==> config.mk <==
export PLATFORM = ihp-sg13g2
export DESIGN_NAME = in_port_unit
export DESIGN_NICKNAME = d
export VERILOG_FILES = /design/src/rtl/in_port_unit.sv
export SDC_FILE = /design/constraint.sdc
export NUM_CORES = 1
export LEC_CHECK = 0
export ABC_AREA = 1
export BUFFER_PORTS_ARGS = -buffer_cell sg13g2_buf_2
export CAP_MARGIN = 10
export CORE_UTILIZATION = 46
export DETAILED_ROUTE_END_ITERATION = 6
export GPL_TIMING_DRIVEN = 0
export PLACE_DENSITY = 0.74
export SETUP_SLACK_MARGIN = 0.15
export SLEW_MARGIN = 20
export SYNTH_ARGS = -nofsm -noshare
export SYNTH_HDL_FRONTEND = slang
export SYNTH_SLANG_ARGS = --single-unit
==> constraint.sdc <==
create_clock -name Clock -period 0.8 [get_ports Clock]
set_clock_uncertainty 0.05 [all_clocks]
set_input_delay 0.04 -clock Clock [delete_from_list [all_inputs] [get_ports Clock]]
set_output_delay 0.04 -clock Clock [all_outputs]
set_load 0.01 [all_outputs]
==> src/rtl/in_port_unit.sv <==
`default_nettype none
// ============================================================================
// Module   : in_port_unit
// Brief    : InPort receiver. Buffers externally pushed words and presents the
//            head word to the bus encoder while InPortout is high; one word is
//            consumed per InPortout pulse, on its falling edge. Build option
//            INPORT_FIFO_EN selects a DEPTH-entry FIFO; otherwise a single
//            holding register is used.
// Revision : 1.0
// ============================================================================
module in_port_unit #(
    parameter int WIDTH = 32,
    parameter int DEPTH = 4
) (
    input  logic                    Clock,
    input  logic                    clear,
    input  logic [WIDTH-1:0]        ext_data,
    input  logic                    ext_valid,
    output logic                    ext_ready,
    input  logic                    InPortout,
    input  logic                    status_clr,
    output logic [WIDTH-1:0]        InPort_data_out,
    output logic                    in_empty,
`ifdef INPORT_FIFO_EN
    output logic [$clog2(DEPTH):0]  in_count,
`else
    output logic [0:0]              in_count,
`endif
    output logic                    underflow
);

    logic inp_q;
    logic inp_d;
    logic underflow_q;
    logic underflow_d;
    logic push;
    logic pop;
    logic start;

    assign start = InPortout && !inp_q;
    assign pop   = !InPortout && inp_q && !in_empty;
    assign push  = ext_valid && ext_ready;

    // An empty start-of-access outranks a same-cycle status clear.
    always_comb begin
        inp_d       = InPortout;
        underflow_d = underflow_q;
        if (start && in_empty) begin
            underflow_d = 1'b1;
        end else if (status_clr) begin
            underflow_d = 1'b0;
        end
    end

    always_ff @(posedge Clock or posedge clear) begin
        if (clear) begin
            inp_q       <= 1'b0;
            underflow_q <= 1'b0;
        end else begin
            inp_q       <= inp_d;
            underflow_q <= underflow_d;
        end
    end

    assign underflow = underflow_q;

`ifdef INPORT_FIFO_EN
    localparam int AW = $clog2(DEPTH);
    localparam logic [AW:0] FULL = {1'b1, {AW{1'b0}}};

    logic [WIDTH-1:0] mem_q [DEPTH];
    logic [AW-1:0]    wr_ptr_q;
    logic [AW-1:0]    wr_ptr_d;
    logic [AW-1:0]    rd_ptr_q;
    logic [AW-1:0]    rd_ptr_d;
    logic [AW:0]      count_q;
    logic [AW:0]      count_d;

    // Pointers wrap naturally because DEPTH is a power of two.
    always_comb begin
        wr_ptr_d = wr_ptr_q;
        rd_ptr_d = rd_ptr_q;
        count_d  = count_q;
        if (push) begin
            wr_ptr_d = wr_ptr_q + 1'b1;
        end
        if (pop) begin
            rd_ptr_d = rd_ptr_q + 1'b1;
        end
        if (push && !pop) begin
            count_d = count_q + 1'b1;
        end else if (pop && !push) begin
            count_d = count_q - 1'b1;
        end
    end

    always_ff @(posedge Clock or posedge clear) begin
        if (clear) begin
            wr_ptr_q <= '0;
            rd_ptr_q <= '0;
            count_q  <= '0;
        end else begin
            wr_ptr_q <= wr_ptr_d;
            rd_ptr_q <= rd_ptr_d;
            count_q  <= count_d;
        end
    end

    always_ff @(posedge Clock) begin
        if (push) begin
            mem_q[wr_ptr_q] <= ext_data;
        end
    end

    assign ext_ready       = (count_q != FULL);
    assign in_empty        = (count_q == '0);
    assign in_count        = count_q;
    assign InPort_data_out = in_empty ? '0 : mem_q[rd_ptr_q];
`else
    logic [WIDTH-1:0] hold_q;
    logic             full_q;
    logic             full_d;

    // Push only happens when empty and pop only when full, so they never coincide.
    always_comb begin
        full_d = full_q;
        if (push) begin
            full_d = 1'b1;
        end else if (pop) begin
            full_d = 1'b0;
        end
    end

    always_ff @(posedge Clock or posedge clear) begin
        if (clear) begin
            full_q <= 1'b0;
        end else begin
            full_q <= full_d;
        end
    end

    always_ff @(posedge Clock) begin
        if (push) begin
            hold_q <= ext_data;
        end
    end

    assign in_empty        = !full_q;
    assign ext_ready       = in_empty;
    assign in_count        = full_q;
    assign InPort_data_out = full_q ? hold_q : '0;
`endif

endmodule
`default_nettype wire

Word-level counts from Yosys, hierarchy flattened
Cells that the tools add are included.

cells by class
  reductions and logical operators = 10
  mux-type cells = 5

operator list
  operator           count
  $mux 32            1
  $logic_and 1x1->1  5
  $mux 1             4
  $reduce_bool 2->1  2
  $logic_not 1->1    3

word-level totals
  register bits = 35
  output and inout bits = 36
  bits of input ports = 37
  word-level logic and storage cells = 19

Depth between registers and ports, before layout
Gate-level depths: netlist (run 1).

  depth in word-level cells = 5
  depth in mapped cells = 6
  mapped depth without buffers = 4

Worst setup path before layout (run 1)
Ideal clock, no wire load.

  path kind = reg2reg
  from = register full_q (netlist: in_count)
  to = register hold_q[0]
  slack = 0.007 ns
  setup time = 0.118 ns
  buffers on the path = 2
  stages on the path, launching flop included = 7
  arrival = 0.625 ns
  period minus slack after synthesis = 0.793 ns
  data required time = 0.632 ns
  cell sequence = dfrbpq_1 > buf_16 > inv_8 > nand2_2 > buf_8 > nand2_2 > nand2_2

between the ends
  longest elaborated chain between the ends = 2

ends and longest elaborated chain
  item                      line  text
  start: declaration        121   logic full_q;
  start signal: assignment  138   full_q <= full_d;
  $logic_not 1->1           148   assign in_empty = !full_q;
  $logic_and 1x1->1         42    assign push = ext_valid && ext_ready;
  end signal: assignment    144   hold_q <= ext_data;
  end: declaration          120   logic [WIDTH-1:0] hold_q;

Every way passes these cells.
A chain may end at the register's enable or synchronous reset.

Worst setup path after layout (run 1)
  from = register full_q (netlist: in_count)
  to = output port InPort_data_out[19]

between the ends
  longest elaborated chain between the ends = 1

ends and longest elaborated chain
  item              line  text
  $mux 32           151   assign InPort_data_out = full_q ? hold_q : '0;
  end: declaration  22    output logic [WIDTH-1:0] InPort_data_out,

Every way passes these cells.

==> flow_summary.toml, run 1 <==
[outcome]
outcome = "finished with violations"
violations = "negative setup slack"

[clock_network]
clk_latency_ns = 0.22
numCtsBuffers = 9
htree_levels = 3
ctsRootBufferMaster = "sg13g2_buf_4"
cts_tree = "done"
clk_transition_reported_paths_ns = 0.04
cts_max_path_buffers = 2
cts_num_sinks = 35

[timing]
setup_slack_ns = -0.1383
post-route-min-period_ns = 0.9383
post-route-period-util_pct = 117.3
timing.final.setup_violations = 65
rsz0062_at_grt = "yes"
timing.setup.tns_ns = -5.335
achievable-frequency_ghz = 1.066
timing.final.hold_violations = 0
slew_violations = 0
drv_fanout = 0
worstMarginPinSlew_ns = 0.1956
timing.slew.headroom_pct = 92.20

[critical_path]
worst-endpoint-arrival_ns = 0.85
setup.worst_path.end = "InPort_data_out[19]"
timing.critical_path.from = "in_count"
crit_required_ns = 0.71
crit-reg2reg-launch = "in_count"
critical_path.startpoint_type = "flop"
worst-r2r-setup-slack_ns = -0.08
ff2ff_path_depth = 7
end_of_the_worst_register_to_register_path = "hold_q[31]"
worst-path-max-fanout = 8
critPathCaptureType = "output pin"
setup.worst_path.class = "reg2out"

[yosys]
share_of_the_synthesized_area_in_the_top_cell_type_pct = 50.43
synth_cell_type_count = 14
syn_avg_cell_area_sq_um = 15.32
synth-warning-count = 1
post_synth_main_area_contributors = "sg13g2_dfrbpq_1, sg13g2_nand2_2, sg13g2_nand2_1"
seq_area_frac_synth_pct = 50.43
synth.largest_area_cell = "sg13g2_dfrbpq_1"
syn-instance-count = 222
synth_area_sq_um = 3400
postSynthRegisterBits = 35

[drt]
antenna_violating_nets_post_route = 0
drc_errors = 0
detailedRoute.firstIterationViolations = 98
drt_pre_antenna_iters = 4
vias = 1852
route.final.wire_length_um = 8861
wl_per_cell_um = 22.04
drt-vias-per-instance = 4.607

[floorplanning]
design.die.area_sq_um = 14640
die-width_um = 121.0
floorplan.initialDensity_pct = 47.85
num_tap_cells = 0
placement_rows = 22
coreArea_sq_um = 7105
top_level_ports = 73
die_y_um = 121.0

[cells_and_area]
fill_cells = 217
antenna_cells = 0
final_area_sq_um = 6102
share_of_layout_cells_above_drive_strength_1_pct = 53.23
syn_to_final_growth_pct = 79.46
layout_nets = 436
finalNonFillerCells = 402

[power]
leakage_dissipation_uw = 0.1445
max-vdd-ir-drop_uv = 19120
power.density_cell_area_nw_per_um2 = 1194
total_power_uw = 7283

[placement]
post-dp-hpwl_um = 5334
place_worst_setup_slack_ns = -0.2331
placement.io_buffers = 71
dpl_cells = 336
detailed_place.area_sq_um = 4362
place_congestion = 0.4866

[global_routing]
grt_pass1_vias = 1909
antenna_found_initial = 0
grt_util_all_layers_pct = 7.751
grt.overflow.total = 0
grt_pass1_wl_um = 12330
grt_start_max_net_pins = 9

[flow_run]
maxCapViolCount = 0

[worst_hold_path]
hold_path.class = "in2async"
## critical path: stages (launching register included)
cell	delay, ns
sg13g2_dfrbpq_2	0.21
sg13g2_buf_16	0.09
sg13g2_buf_16	0.07
sg13g2_buf_16	0.07
sg13g2_nand2_2	0.06
sg13g2_inv_2	0.05
sg13g2_buf_8	0.07
## cell usage after synthesis (all sizes together)
cell,n
tiehi,1
nand3,32
nand2b,1
inv,35
nor2,1
nand2,102
buf,15
dfrbpq,35
## metal layers
metal | wire, um | track usage, % | up-vias
Metal1 | - | - | 1015
Metal2 | 5479 | 21.95 | 806
Metal3 | 3115 | 10.45 | 31
Metal4 | 265 | 0 | 0
Metal5 | 0 | 0 | -
## repair_timing
action / in CTS / in global routing
gates resized for setup: 70 / 46
pin swaps: 0 / 3
setup buffers: 13 / 4
hold endpoints to repair: 34 / 0
hold buffers: 35 / 0
setup endpoints to repair: 67 / 69
## cell type report
cell class	count	area [sq um]	share of cell area (%)
clock inverter	5	27.22	0.4460
tie	32	232.2	3.806
multi-input combinational	136	1352	22.15
timing repair buffer	135	2045	33.51
clock buffer	9	130.6	2.141
sequential	35	1716	28.13
inverter	35	255.8	4.193
buffer	15	342.9	5.620
## cell usage in the layout, fill, tap and decap left out, types with 16 or more instances in the layout
cell,instances
sg13g2_buf_1,16
sg13g2_buf_2,59
sg13g2_buf_8,27
sg13g2_dfrbpq_1,34
sg13g2_dlygate4sd3_1,35
sg13g2_inv_1,19
sg13g2_inv_2,20
sg13g2_nand2_1,19
sg13g2_nand2_2,83
sg13g2_nand3_1,32
sg13g2_tiehi,32
## per-stage QoR
stage | utilization [%] | hold WS [ns]
after floorplan | - | 0.02223
after global placement | 60.16 | 0.09319
after detailed placement | 61.39 | 0.09936
after CTS | 80.64 | 0.008551
after global routing | 85.88 | 0.008311
final | 85.88 | 0.02807
## logic make-up (layout without fill, tap and decap cells)
group	Yosys count	in the layout	synth area share (%)
buffers and inverters	50	199	12.27
flip-flops	35	35	50.43
other	1	32	0.2134
AND/OR/NAND/NOR	136	136	37.09
## power by group
part           switching [uW]  internal, uW
Combinational            1210          1810
Clock                     431           431
Sequential                283          3120
Total                    1920          5360
## sequential cells by signal (all words and copies together) (netlist names)
signal and flops:
inp_q 1, in_count 1, hold_q 32, underflow 1
## worst min-delay path by stage
stage          slack (ns)  cells after the start        end  startpoint
3_3_place_gp         0.09                      1      inp_q   InPortout
6_report             0.03                      2  underflow       clear
4_1_cts             0.009                      2  underflow       clear
3_5_place_dp          0.1                      1      inp_q   InPortout
2_1_floorplan        0.02                      0      inp_q   InPortout
5_1_grt             0.008                      2   in_count       clear
No activity file was read; power rests on OpenSTA's default activity.
==> run 2, diff against run 1 <==
--- a/config.mk
+++ b/config.mk
@@ -13,6 +13,7 @@
 export GPL_TIMING_DRIVEN = 0
 export PLACE_DENSITY = 0.74
 export SETUP_SLACK_MARGIN = 0.15
+export SKIP_LAST_GASP = 1
 export SLEW_MARGIN = 20
 export SYNTH_ARGS = -nofsm -noshare
 export SYNTH_HDL_FRONTEND = slang
==> run 2 against run 1 <==
  * The flow still finishes with violations (negative setup slack)
  * Count of clock-buffer cells in the layout unchanged
  * Sequential power about the same
  * Utilization down 1.4 points
  * Critical path depth unchanged
  * Non-clock buffer count unchanged
==> flow_summary.toml, run 2 (synthesized netlist as in run 1, its figures left out) <==
[timing]
achievable-frequency_ghz = 1.069
timing.final.hold_violations = 0
slew_violations = 0
rsz0062_at_grt = "yes"
drv_fanout = 0
worstMarginPinSlew_ns = 0.1814
post-route-period-util_pct = 116.9
timing.hold.ws_ns = 0.01597
timing.slew.headroom_pct = 92.76
post-route-min-period_ns = 0.9354
timing.final.setup_violations = 65
setup_slack_ns = -0.1354

[cells_and_area]
most-common-layout-cells = "sg13g2_nand2_2, sg13g2_buf_2, sg13g2_dlygate4sd3_1"
antenna_cells = 0
largest_register = "hold_q"
final_common_cell = "sg13g2_nand2_2"
syn_to_final_growth_pct = 76.63
share_of_layout_cells_above_drive_strength_1_pct = 51.00
largest_reg_flops = 32
layout_nets = 436
finalNonFillerCells = 402

[clock_network]
cts_tree = "done"
ctsRootBufferMaster = "sg13g2_buf_4"
cts_num_sinks = 35
htree_levels = 3
numCtsBuffers = 9
clk_transition_reported_paths_ns = 0.04
cts_max_path_buffers = 2
clk_latency_ns = 0.22

[outcome]
outcome = "finished with violations"
violations = "negative setup slack"

[power]
max-vdd-ir-drop_uv = 19120
power.density_cell_area_nw_per_um2 = 1184
power.net_switching_uw = 1856
total_power_uw = 7114
clock_power_share_pct = 12.2
leakage_dissipation_uw = 0.1426
sequentialPowerShare_pct = 47.6
p_int_uw = 5257
switching_share_pct = 26.09
pwr-share-comb_pct = 40.2

[drt]
routed-wl-metal3_um = 3076
routed.top_layer = "Metal4"
metal4_wirelength_um = 127
route.final.wire_length_um = 8307
drt_pre_antenna_iters = 4
detailedRoute.firstIterationViolations = 61
vias = 1843
drt-vias-per-instance = 4.585
drc_errors = 0
antenna_violating_nets_post_route = 0
wl_metal2_um = 5103
wl_per_cell_um = 20.66

[placement]
placement.io_buffers = 71
place_congestion = 0.4866
dpl_cells = 336
post-dp-hpwl_um = 5334

[critical_path]
end_of_the_worst_register_to_register_path = "hold_q[15]"
timing.critical_path.from = "in_count"
worst-r2r-setup-slack_ns = -0.08
worst-path-max-fanout = 8
crit_required_ns = 0.71
ff2ff_path_depth = 7
setup.worst_path.end = "InPort_data_out[29]"
crit-reg2reg-launch = "in_count"
critical_path.startpoint_type = "flop"
worst-endpoint-arrival_ns = 0.85
critPathCaptureType = "output pin"
setup.worst_path.class = "reg2out"

[global_routing]
antenna_found_initial = 0
grt_start_max_net_pins = 9
grt_util_all_layers_pct = 7.751
grt_pass1_vias = 1909
grt_pass1_wl_um = 12330
grt.overflow.total = 0

[worst_hold_path]
hold_path.class = "in2async"

[floorplanning]
coreArea_sq_um = 7105
design.die.area_sq_um = 14640
floorplan.initialDensity_pct = 47.85
placement_rows = 22
die-width_um = 121.0
top_level_ports = 73
num_tap_cells = 0
die_y_um = 121.0

[flow_run]
maxCapViolCount = 0
==> run 2: changes by cell type in the layout (fill, tap and decap cells not counted) <==
cell	before	now
sg13g2_inv_1	19	24
sg13g2_buf_2	59	64
sg13g2_inv_2	20	15
sg13g2_buf_8	27	22
sg13g2_nand2_1	19	23
sg13g2_nand2_2	83	79
==> run 2: stage by stage <==
stage                TNS (ns)  instance area, sq um  utilization [%]  setup slack (ns)
global route           -9.031                  6006            84.52           -0.1889
finish                 -5.332                  6006            84.52           -0.1354
floorplan                   0                  3631                -           0.03833
global placement    -0.006595                  4275            60.16         -0.003045
detailed placement     -6.324                  4362            61.39           -0.2331
CTS                    -5.458                  5728            80.62           -0.1281
==> run 2: worst min path at each step <==
stage,start,to,depth (start not counted)
CTS,clear,underflow,2
floorplan,InPortout,inp_q,0
detailed placement,InPortout,inp_q,1
global placement,InPortout,inp_q,1
finish,clear,in_count,2
global route,clear,in_count,2
==> run 2: power groups by stage <==
| stage | registers, uW | clock network, uW | logic (uW) |
|---|---|---|---|
| 4_1_cts | 3370 | 872 | 2480 |
| 2_1_floorplan | 3330 | 0 | 1060 |
| 3_3_place_gp | 3350 | 0 | 1620 |
| 6_report | 3380 | 866 | 2860 |
| 3_5_place_dp | 3370 | 0 | 1700 |
| 5_1_grt | 3430 | 947 | 3080 |
==> run 2: routing by layer <==
metal	track usage, %	vias up
Metal1	-	1011
Metal2	21.95	812
Metal3	10.45	20
Metal4	0	0
Metal5	0	-
==> run 2: timing repair <==
item | in CTS | in global routing
resized for setup | 69 | 33
pin swaps | 0 | 3
setup buffers | 13 | 4
endpoints found under the hold margin | 34 | 0
hold buffers | 35 | 0
setup endpoints to repair | 67 | 69
==> run 2: layout make-up <==
| cell class | count | area, sq um |
|---|---|---|
| Fill cell | 246 | 1100 |
| Timing Repair Buffer | 135 | 1972 |
| Sequential cell | 35 | 1716 |
| Clock buffer | 9 | 130.6 |
| Multi-Input combinational cell | 136 | 1337 |
| Tie cell | 32 | 232.2 |
| Buffer | 15 | 342.9 |
| Inverter | 35 | 246.8 |
| Clock inverter | 5 | 27.22 |
==> run 2: worst max-delay path: stages, from the launching register on <==
cell             delay, ns
sg13g2_dfrbpq_2       0.21
sg13g2_buf_16         0.09
sg13g2_buf_8          0.08
sg13g2_buf_16         0.07
sg13g2_nand2_1        0.05
sg13g2_inv_1          0.04
sg13g2_buf_2          0.08
